<file path="src/rtl/sram_axi_slave.sv">
// AXI4 slave front-end for a 64 KiB single-port SRAM macro.
// Serializes single-beat and INCR bursts (up to 16 beats) one transaction at a time.
module sram_axi_slave #(
    parameter int ID_W    = 8,
    parameter int ADDR_W  = 32,
    parameter int DATA_W  = 32,
    parameter int LEN_W   = 4,
    parameter int SRAM_AW = 14
) (
    input  logic                  i_clk,
    input  logic                  i_rst,

    input  logic [ID_W-1:0]       i_arid,
    input  logic [ADDR_W-1:0]     i_araddr,
    input  logic [LEN_W-1:0]      i_arlen,
    input  logic [2:0]            i_arsize,
    input  logic [1:0]            i_arburst,
    input  logic                  i_arvalid,
    output logic                  o_arready,

    output logic [ID_W-1:0]       o_rid,
    output logic [DATA_W-1:0]     o_rdata,
    output logic [1:0]            o_rresp,
    output logic                  o_rlast,
    output logic                  o_rvalid,
    input  logic                  i_rready,

    input  logic [ID_W-1:0]       i_awid,
    input  logic [ADDR_W-1:0]     i_awaddr,
    input  logic [LEN_W-1:0]      i_awlen,
    input  logic [2:0]            i_awsize,
    input  logic [1:0]            i_awburst,
    input  logic                  i_awvalid,
    output logic                  o_awready,

    input  logic [DATA_W-1:0]     i_wdata,
    input  logic [DATA_W/8-1:0]   i_wstrb,
    input  logic                  i_wlast,
    input  logic                  i_wvalid,
    output logic                  o_wready,

    output logic [ID_W-1:0]       o_bid,
    output logic [1:0]            o_bresp,
    output logic                  o_bvalid,
    input  logic                  i_bready,

    output logic                  o_ceb,
    output logic                  o_web,
    output logic [DATA_W-1:0]     o_bweb,
    output logic [SRAM_AW-1:0]    o_a,
    output logic [DATA_W-1:0]     o_di,
    input  logic [DATA_W-1:0]     i_do
);

    localparam int STRB_W = DATA_W / 8;

    typedef enum logic [1:0] {
        IDLE,
        READ,
        WRITE,
        WRESP
    } state_t;

    state_t               r_state;
    logic [ID_W-1:0]      r_id;
    logic [LEN_W-1:0]     r_len;
    logic [LEN_W-1:0]     r_cnt;
    logic [SRAM_AW-1:0]   r_addr;
    logic                 r_err;

    state_t               w_stateNext;
    logic [ID_W-1:0]      w_idNext;
    logic [LEN_W-1:0]     w_lenNext;
    logic [LEN_W-1:0]     w_cntNext;
    logic [SRAM_AW-1:0]   w_addrNext;
    logic                 w_errNext;

    logic                 w_arHs;
    logic                 w_awHs;
    logic                 w_rHs;
    logic                 w_wHs;
    logic                 w_bHs;
    logic                 w_lastBeat;
    logic [SRAM_AW-1:0]   w_addrInc;

    // Size, burst type and the address bits outside the macro window carry no meaning here.
    logic                 w_unused;
    assign w_unused = ^{i_arsize, i_arburst, i_awsize, i_awburst,
                        i_araddr[ADDR_W-1:SRAM_AW+2], i_araddr[1:0],
                        i_awaddr[ADDR_W-1:SRAM_AW+2], i_awaddr[1:0]};

    assign o_arready = (r_state == IDLE)  & ~i_rst;
    assign o_awready = (r_state == IDLE)  & ~i_rst & ~i_arvalid;
    assign o_rvalid  = (r_state == READ)  & ~i_rst;
    assign o_wready  = (r_state == WRITE) & ~i_rst;
    assign o_bvalid  = (r_state == WRESP) & ~i_rst;

    assign w_arHs     = i_arvalid & o_arready;
    assign w_awHs     = i_awvalid & o_awready;
    assign w_rHs      = o_rvalid & i_rready;
    assign w_wHs      = i_wvalid & o_wready;
    assign w_bHs      = o_bvalid & i_bready;
    assign w_lastBeat = (r_cnt == r_len);
    assign w_addrInc  = r_addr + SRAM_AW'(1);

    always_ff @(posedge i_clk) begin
        if (i_rst) begin
            r_state <= IDLE;
            r_id    <= '0;
            r_len   <= '0;
            r_cnt   <= '0;
            r_addr  <= '0;
            r_err   <= 1'b0;
        end else begin
            r_state <= w_stateNext;
            r_id    <= w_idNext;
            r_len   <= w_lenNext;
            r_cnt   <= w_cntNext;
            r_addr  <= w_addrNext;
            r_err   <= w_errNext;
        end
    end

    always_comb begin
        w_stateNext = r_state;
        w_idNext    = r_id;
        w_lenNext   = r_len;
        w_cntNext   = r_cnt;
        w_addrNext  = r_addr;
        w_errNext   = r_err;

        o_rid   = '0;
        o_rdata = '0;
        o_rresp = 2'b00;
        o_rlast = 1'b0;
        o_bid   = '0;
        o_bresp = 2'b00;
        o_ceb   = 1'b1;
        o_web   = 1'b1;
        o_bweb  = '1;
        o_a     = '0;
        o_di    = '0;

        case (r_state)
            IDLE: begin
                if (w_arHs) begin
                    w_idNext    = i_arid;
                    w_lenNext   = i_arlen;
                    w_addrNext  = i_araddr[SRAM_AW+1:2];
                    w_cntNext   = '0;
                    w_stateNext = READ;
                    o_ceb       = 1'b0;
                    o_a         = i_araddr[SRAM_AW+1:2];
                end else if (w_awHs) begin
                    w_idNext    = i_awid;
                    w_lenNext   = i_awlen;
                    w_addrNext  = i_awaddr[SRAM_AW+1:2];
                    w_cntNext   = '0;
                    w_stateNext = WRITE;
                end
            end

            READ: begin
                o_rid   = r_id;
                o_rdata = i_do;
                o_rlast = w_lastBeat & o_rvalid;
                o_ceb   = 1'b0;
                // Re-reading the current word on a stall keeps DO, and so RDATA, stable.
                o_a     = w_rHs ? w_addrInc : r_addr;
                if (w_rHs) begin
                    w_addrNext = w_addrInc;
                    w_cntNext  = r_cnt + LEN_W'(1);
                    if (w_lastBeat) begin
                        w_stateNext = IDLE;
                    end
                end
            end

            WRITE: begin
                if (w_wHs) begin
                    o_ceb = 1'b0;
                    o_web = 1'b0;
                    o_a   = r_addr;
                    o_di  = i_wdata;
                    for (int i = 0; i < STRB_W; i++) begin
                        o_bweb[8*i +: 8] = {8{~i_wstrb[i]}};
                    end
                    w_addrNext = w_addrInc;
                    w_cntNext  = r_cnt + LEN_W'(1);
                    // AWLEN decides the burst end; WLAST only feeds the error flag.
                    if (w_lastBeat) begin
                        w_stateNext = WRESP;
                        w_errNext   = r_err | ~i_wlast;
                    end else if (i_wlast) begin
                        w_errNext = 1'b1;
                    end
                end
            end

            WRESP: begin
                o_bid   = r_id;
                o_bresp = r_err ? 2'b10 : 2'b00;
                if (w_bHs) begin
                    w_stateNext = IDLE;
                    w_errNext   = 1'b0;
                end
            end

            default: begin
                w_stateNext = IDLE;
            end
        endcase
    end

endmodule

</file>
<file path="config.mk">
export PLATFORM = ihp-sg13g2
export DESIGN_NAME = sram_axi_slave
export DESIGN_NICKNAME = d
export VERILOG_FILES = /design/src/rtl/sram_axi_slave.sv
export SDC_FILE = /design/constraint.sdc
export NUM_CORES = 1
export LEC_CHECK = 0
export BUFFER_PORTS_ARGS = -buffer_cell sg13g2_buf_2
export CAP_MARGIN = 20
export CORE_UTILIZATION = 40
export CTS_BUF_LIST = sg13g2_buf_16
export DETAILED_ROUTE_END_ITERATION = 16
export PLACE_DENSITY = 0.78
export SYNTH_ARGS = -nofsm -noshare
export SYNTH_HDL_FRONTEND = slang
export SYNTH_SLANG_ARGS = --single-unit
export TNS_END_PERCENT = 5
</file>
<file path="constraint.sdc">
create_clock -name i_clk -period 1.15 [get_ports i_clk]
set_input_delay 0.1725 -clock i_clk [delete_from_list [all_inputs] [get_ports i_clk]]
set_output_delay 0.1725 -clock i_clk [all_outputs]
set_load 0.01 [all_outputs]
</file>
==> results of run 1 <==
[worst paths after layout]
check	end	slack (ps)	cells past startpoint
max	o_a[13]	-230	7
min	r_err	170	2
max reg2reg	r_addr[11]	-200	9
min reg2reg	r_err	300	2
[critical path, delay by kind of cell (launching register included)]
kind	cells	cell delay, ps
flops	1	190
buf+inv	2	240
simple gates	3	420
compound gates	2	200
[metal layers]
metal | wire, um | part of all wire [%] | global-route usage (%) | vias up
Metal5 | 51 | 0.22 | 0 | -
Metal4 | 1390 | 5.9 | 0.408 | 8
Metal3 | 10600 | 45 | 17.4 | 225
Metal2 | 11600 | 49 | 27.5 | 2266
Metal1 | - | - | - | 2560
[power by group through the flow]
stage          clock network, mW  registers, mW  logic [mW]
6_report                    1.61           1.82        1.47
3_5_place_dp                   0           1.81        1.36
2_1_floorplan                  0           1.79       0.799
3_3_place_gp                   0           1.81        1.32
5_1_grt                     1.68           1.83        1.59
4_1_cts                     1.62           1.81        1.40
[cells in the final DEF (no fill, tap or decap), types with 10 or more instances in the layout]
cell,synthesis,routed
a21oi_1,26,26
and2_1,86,85
buf_1,48,99
a22oi_1,14,14
o21ai_1,45,45
nor2_1,36,33
tiehi,1,33
buf_8,12,20
dfrbpq_2,0,15
mux2_1,21,21
nand2_1,55,49
buf_2,16,287
dfrbpq_1,33,18
buf_4,3,13
inv_1,17,23
a221oi_1,24,24
nand3_1,10,10
buf_16,1,11
[per-stage QoR]
| stage | util, % | hold slack [ps] |
|---|---|---|
| after floorplan | - | 259 |
| after global placement | 60.9 | 294 |
| after detailed placement | 60.9 | 296 |
| after CTS | 65.0 | 152 |
| after global routing | 66.7 | 152 |
| final | 66.7 | 167 |
[final cells by class]
class | count | area (um2)
clock buffer | 9 | 408
clock inverter | 7 | 38.1
fill | 817 | 5340
inverter | 19 | 112
multi-input combinational | 400 | 4170
sequential | 33 | 1640
tie | 36 | 261
timing repair buffer | 421 | 4070
[sequential cells by signal (all words and copies together) (netlist names)]
name	count
r_err	1
r_len	4
r_cnt	4
r_addr	14
r_id	8
r_state	2
[cells by family after synthesis]
kind of cell	share of synthesized area, %
AO/OA/AOI/OAI	18.5
XOR/XNOR	3.70
buffers and inverters	14.6
flip-flops	24.2
multiplexers	5.71
other	0.217
AND/OR/NAND/NOR	33.1
[timing repair]
item | in CTS | in global routing
endpoints found under the setup margin | 156 | 155
setup buffers | 7 | 9
gates cloned | 0 | 0
pin swaps | 21 | 17
gates resized for setup | 41 | 38
[Yosys cell counts, drive strengths merged]
library cell	number
mux2	21
nand4	6
o21ai	45
a22oi	14
nor4	11
a21o	6
nor3	15
and3	6
dfrbpq	33
nand2	55
nand3b	1
or4	2
buf	80
nor2	36
nor2b	6
xnor2	9
nand3	10
a21oi	27
xor2	8
tiehi	1
or3	1
a221oi	24
or2	3
tielo	1
and2	86
nand2b	8
inv	19
==> results.yml, run 1 <==
routing:
  firstDrtPassIters: 5
  drc: 0
  via_per_inst: 5.47
  first_iter_violations: 487
  postRouteAntennaNets: 0
  avgRoutedWirePerCell_um: 25.5
  vias: 5059
  wl_um: 23600
synthesis:
  synth-seq-cells: 33
  synth_top_area_share_pct: 24.2
  synth.area.top_cells: "dfrbpq_1 (24%), and2_1 (12%), o21ai_1 (6.1%)"
  yosysSeqAreaShare_pct: 24.2
  ys_warn_count: 1
  syn_avg_cell_area_um2: 12.5
  yosys.area.top_type: "dfrbpq_1"
  ys_types: 38
  synthesis.instances: 534
  synth_area_um2: 6680
worst_setup_path:
  crit_chain: "nand4_1 -> buf_4 -> nor4_2 -> a21oi_1 -> o21ai_1 -> nand2_1 -> buf_2"
  cp-start-kind: "flop"
  crit_start: "r_addr[3]"
  critPathRequiredTime_ps: 980
  worstPathArrival_ps: 1210
  slowest_delay_ps: 190
  path_class: "flop to primary output"
  worstPathMaxFanout: 5
  rr_startpoint: "r_addr[3]"
  cp_slowest_cell: "dfrbpq_2"
  crit_path_end_kind: "primary output"
sta:
  setup_violations: 110
  finalCritPeriodShare_pct: 120
  post-route-min-period_ps: 1380
  rsz0062_at_grt: "yes"
  hold_viol_final: 0
  tightestPinTransition_ps: 284
  timing.final.max_slew_violations: 0
  slew_headroom_pct: 88.7
  skew_ps: 4.79
  max_clock_freq_ghz: 0.722
  fanout_violations: 0
  tns_ps: -14670
  worst_slack_ps: -234
global_route:
  grt_pass1_wl_um: 33900
  antenna_found_initial: 0
  grt_pass1_vias: 4887
  grt_overflow_total: 0
  grt_max_degree: 9
  grt_usage_pct: 11.0
floorplan:
  rows: 33
  nWellTaps: 0
  die-area_um2: 27000
  initial_core_util_pct: 41.6
  io_pins: 312
  core_um2: 16000
  die_w_um: 164
  die_h_um: 164
power_and_ir_drop:
  p_int_mw: 3.63
  power_frac_seq_pct: 37.1
  ir_drop_mv: 34.0
  power.share.clock_pct: 32.8
  p_leak_nw: 427
  p_sw_share_pct: 26.0
  p_per_area_nw_per_um2: 458
  p_switching_mw: 1.28
  power_mw: 4.90
  pwr-share-comb_pct: 30.1
clock_network:
  clk_transition_reported_paths_ps: 20
  cts-hold-fix-buffers: 0
  htreeDepth: 3
  cts_max_path_buffers: 2
  cts_made_buffers: 9
  clk_latency_ps: 160
  root_buffer: "buf_16"
  cts_tree: "done"
  clock-sinks: 33
job:
  maxCapViolations: 0
final_layout:
  areaGrowthSynthToFinish_pct: 60.3
  design_area_um2: 10700
  drive_gt1_share_pct: 41.2
  fin_nets: 1094
  fin_cells: 925
  antennaDiodeCount: 0
placement:
  hpwl_um: 19400
  place_ws_ps: -116
  gp_congestion: 0.588
  placed_area_um2: 9780
  port_buffers: 262
  placed_cells: 893
outcome:
  violations: "negative setup slack"
  status: "finished, violations left"
hold_path:
  hold_class: "primary input to flop"
  worstHoldStart: "i_bready"
No activity file was read; power rests on OpenSTA's default activity.
==> run 2: changes to the inputs <==
Settings changed: CTS_CLUSTER_SIZE set to 7, RECOVER_POWER set to 50.
==> run 2 against run 1 <==
  * Power about the same
  * Fmax hardly changed
  * Wire length about the same
  * Global-route usage unchanged
  * Flip-flop and latch count stayed put
  * Combinational power barely moved
  * The run still ends with negative setup slack unresolved
  * Register-to-register slack is essentially flat
  * Critical path type unchanged
  * Sequential share of layout area barely moved
  * Critical path depth is the same
  * Clock power about the same
  * Die area stayed put
  * Cell area hardly changed
==> results.yml, run 2 (synthesis gave the netlist of run 1 again) <==
worst_setup_path:
  cp-start-kind: "flop"
  slowest_delay_ps: 190
  worstPathMaxFanout: 5
  critPathRequiredTime_ps: 980
  rrSetupSlack_ps: -200
  ff2ff_path_depth: 9
  rr_startpoint: "r_addr[3]"
  timing.rr.end: "r_addr[11]"
  cp_slowest_cell: "dfrbpq_2"
  worstPathArrival_ps: 1210
  path_class: "flop to primary output"
  crit_path_end_kind: "primary output"
  crit_chain: "nand4_1 -> buf_4 -> nor4_2 -> a21oi_1 -> o21ai_1 -> nand2_1 -> buf_2"
floorplan:
  die-area_um2: 27000
  die_h_um: 164
  nWellTaps: 0
  core_um2: 16000
  rows: 33
  initial_core_util_pct: 41.6
  io_pins: 312
  die_w_um: 164
placement:
  port_buffers: 262
  placed_area_um2: 9780
  hpwl_um: 19400
  placed_cells: 893
  place_ws_ps: -116
  gp_congestion: 0.588
final_layout:
  largest_register_ffs: 14
  fillers: 818
  multiInputGateArea_um2: 4170
  fin_nets: 1094
  antennaDiodeCount: 0
  layout_commonest_cell: "buf_2"
  areaGrowthSynthToFinish_pct: 60.3
  design_area_um2: 10700
  drive_gt1_share_pct: 40.9
  top_regs: "r_addr (14), r_id (8)"
  regArea_um2: 1640
  final_cell_mix: "buf_2 (286), buf_1 (100), and2_1 (85), nand2_1 (49), o21ai_1 (45)"
  fin_cells: 925
  top_register: "r_addr"
clock_network:
  cts-hold-fix-buffers: 0
  cts_made_buffers: 9
  clk_transition_reported_paths_ps: 20
  cts_max_path_buffers: 2
  cts_tree: "done"
  clk_latency_ps: 160
  htreeDepth: 3
  root_buffer: "buf_16"
  clock-sinks: 33
routing:
  firstDrtPassIters: 5
  avgRoutedWirePerCell_um: 25.5
  via_per_inst: 5.48
  postRouteAntennaNets: 0
  first_iter_violations: 487
  drc: 0
  wl_um: 23600
  vias: 5069
power_and_ir_drop:
  p_leak_nw: 427
  p_per_area_nw_per_um2: 458
  ir_drop_mv: 34.0
sta:
  slew_headroom_pct: 88.7
  max_clock_freq_ghz: 0.723
  hold_viol_final: 0
  hold_slack_ps: 167
  fanout_violations: 0
  setup_violations: 137
  tightestPinTransition_ps: 284
  worst_slack_ps: -234
  tns_ps: -15610
  finalCritPeriodShare_pct: 120
  skew_ps: 4.76
  timing.final.max_slew_violations: 0
  rsz0062_at_grt: "yes"
  post-route-min-period_ps: 1380
global_route:
  grt_pass1_wl_um: 33900
  grt_pass1_vias: 4887
  grt_usage_pct: 11.0
  antenna_found_initial: 0
  grt_max_degree: 9
  grt_overflow_total: 0
hold_path:
  min_to: "r_err"
  hold_class: "primary input to flop"
  worstHoldStart: "i_bready"
  hold_depth: 2
outcome:
  status: "finished, violations left"
  violations: "negative setup slack"
job:
  maxCapViolations: 0
[run 2: changes by cell type in the layout (fill, tap and decap cells not counted)]
cell,previous run,this run
buf_1,99,100
buf_2,287,286
dfrbpq_1,18,20
dfrbpq_2,15,13
[run 2: layout make-up]
class                           instances  share of cell area, %
Tie cell                               36                   2.44
Inverter                               19                   1.05
Clock buffer                            9                   3.82
Sequential cell                        33                   15.3
Multi-Input combinational cell        400                   38.9
Timing Repair Buffer                  421                   38.1
Clock inverter                          7                  0.356
[run 2: worst max path at each step]
stage	start	end	slack, ps	cells past startpoint
after floorplan	r_state[1]	o_bweb[10]	-40	7
after global placement	i_rst	o_a[12]	-100	7
after detailed placement	r_state[1]	o_bweb[29]	-120	5
after CTS	r_addr[3]	o_a[13]	-230	7
after global routing	r_addr[5]	o_a[13]	-330	7
final	r_addr[3]	o_a[13]	-230	7
[run 2: report_power, final]
part | internal, mW | switching, mW
Sequential | 1.74 | 0.0767
Clock | 1.15 | 0.456
Combinational | 0.729 | 0.745
[run 2: metal layers]
metal | wire, um | vias up | GRT usage (%)
Metal1 | - | 2560 | -
Metal2 | 11500 | 2271 | 27.5
Metal3 | 10600 | 230 | 17.4
Metal4 | 1460 | 8 | 0.408
Metal5 | 52 | - | 0
[run 2: worst max-delay path: cells and delay by family (launching register included)]
| kind | cells | cell delay, ps |
|---|---|---|
| AND/OR/NAND/NOR | 3 | 410 |
| buffers and inverters | 2 | 240 |
| AO/OA/AOI/OAI | 2 | 200 |
| flip-flops | 1 | 190 |
[run 2: through the flow]
stage          util, %  power, mW
6_report          66.7       4.90
3_5_place_dp      60.9       3.17
5_1_grt           66.7       5.11
4_1_cts           65.0       4.83
3_3_place_gp      60.9       3.13
2_1_floorplan        -       2.59
[run 2: what timing repair did]
item | 4_1_cts | 5_1_grt
setup buffers | 7 | 9
cloned | 0 | 0
endpoints found under the setup margin | 156 | 155
pin swaps | 21 | 17
resized for setup | 41 | 38
==> run 3: changes to the inputs <==
Settings changed: SETUP_SLACK_MARGIN set to 0.02.
==> run 3 against run 2 <==
  * The run still ends with negative setup slack unresolved
  * Power up 1.1%
  * Core utilization is 1.4 points higher
  * Sequential power about the same
==> results.yml, run 3 (synthesis gave the netlist of run 1 again) <==
outcome:
  status: "finished, violations left"
  violations: "negative setup slack"
sta:
  tightestPinTransition_ps: 298
  max_clock_freq_ghz: 0.722
  hold_viol_final: 0
  rsz0062_at_grt: "yes"
  hold_slack_ps: 174
  setup_violations: 122
  worst_slack_ps: -236
  post-route-min-period_ps: 1390
  timing.final.max_slew_violations: 0
  skew_ps: 1.31
  fanout_violations: 0
  slew_headroom_pct: 88.1
  finalCritPeriodShare_pct: 120
hold_path:
  hold_class: "primary input to flop"
worst_setup_path:
  critPathRequiredTime_ps: 980
  crit_path_end_kind: "primary output"
  cp-start-kind: "flop"
  worstPathArrival_ps: 1210
  path_class: "flop to primary output"
  worstPathMaxFanout: 4
final_layout:
  fin_util_pct: 68.0
  fin_cells: 928
  largest_register_ffs: 14
  layout_commonest_cell: "buf_2"
  final_cell_mix: "buf_2 (294), buf_1 (89), and2_1 (85), nand2_1 (48), o21ai_1 (45)"
  top_regs: "r_addr (14), r_id (8)"
  design_area_um2: 10900
  drive_gt1_share_pct: 42.9
  regArea_um2: 1640
  fillers: 794
  multiInputGateArea_um2: 4210
  antennaDiodeCount: 0
  top_register: "r_addr"
  fin_nets: 1097
  areaGrowthSynthToFinish_pct: 63.5
power_and_ir_drop:
  power.share.clock_pct: 32.6
  p_sw_share_pct: 26.2
  power_frac_seq_pct: 36.8
  p_int_mw: 3.66
  pwr-share-comb_pct: 30.6
  p_switching_mw: 1.30
  p_leak_nw: 420
  ir_drop_mv: 10.0
  p_per_area_nw_per_um2: 454
routing:
  avgRoutedWirePerCell_um: 26.6
  firstDrtPassIters: 5
  drc: 0
  wl_um: 24700
  postRouteAntennaNets: 0
  vias: 5220
  via_per_inst: 5.63
  first_iter_violations: 472
clock_network:
  root_buffer: "buf_16"
  htreeDepth: 3
  clk_latency_ps: 160
  cts_max_path_buffers: 2
  clk_transition_reported_paths_ps: 20
  clock-sinks: 33
  cts_tree: "done"
  cts_made_buffers: 9
  cts-hold-fix-buffers: 0
floorplan:
  nWellTaps: 0
  rows: 33
  io_pins: 312
  die-area_um2: 27000
  die_w_um: 164
  die_h_um: 164
  core_um2: 16000
  initial_core_util_pct: 41.6
placement:
  gp_congestion: 0.634
  placed_area_um2: 9700
  hpwl_um: 20100
  port_buffers: 262
  placed_cells: 884
global_route:
  antenna_found_initial: 0
  grt_pass1_wl_um: 35600
  grt_overflow_total: 0
  grt_usage_pct: 11.6
  grt_max_degree: 9
  grt_pass1_vias: 5005
job:
  maxCapViolations: 0
==> run 3: cell types whose count changed in the layout (fill, tap and decap cells not counted), sizes merged <==
cell  before  now
buf      430  433
==> run 3: final timing paths <==
path / start / slack [ps] / cells after the start / end
setup / recovery: r_addr[2] / -240 / 8 / o_a[12]
hold / removal: i_bready / 170 / 2 / r_err
setup reg to reg: r_addr[0] / -180 / 9 / r_addr[9]
hold reg to reg: r_len[0] / 300 / 2 / r_len[0]
==> run 3: final cells by class <==
cell class | count | area share, %
clock buffer | 9 | 3.74
clock inverter | 7 | 0.349
inverter | 19 | 1.01
multi-input combinational | 400 | 38.6
sequential | 33 | 15.0
tie | 36 | 2.39
timing repair buffer | 424 | 38.9
==> run 3: power groups by stage <==
stage               registers [mW]  logic (mW)  clock network, mW
CTS                           1.82        1.43               1.63
global route                  1.84        1.63               1.68
detailed placement            1.82        1.35                  0
finish                        1.82        1.52               1.61
floorplan                     1.79       0.800                  0
global placement              1.81        1.30                  0
==> run 3: timing repair <==
item,CTS,global route
resized for setup,57,44
pin swaps,28,18
setup endpoints to repair,159,159
endpoints found under the hold margin,0,0
setup buffers,22,6
==> run 3: layer usage <==
metal | up-vias | GRT usage [%] | wire [um]
Metal5 | - | 0 | 18
Metal2 | 2393 | 30.6 | 13300
Metal3 | 257 | 17.1 | 10000
Metal1 | 2568 | - | -
Metal4 | 2 | 0.170 | 1340
==> run 3: metrics by stage <==
step / setup WS, ps / total power, mW / TNS [ps]
after floorplan: -3.85 / 2.59 / -3.85
after global placement: -122 / 3.11 / -4390
after detailed placement: -166 / 3.17 / -9040
after CTS: -195 / 4.88 / -9580
after global routing: -306 / 5.15 / -20560
final: -236 / 4.96 / -10900
==> run 3: worst max-delay path, stage by stage, from the launching register on <==
cell,delay [ps]
dfrbpq_2,200
nand3_1,120
buf_1,110
buf_1,80
nor4_2,130
a21oi_1,110
o21ai_1,130
nand2_1,70
buf_2,90
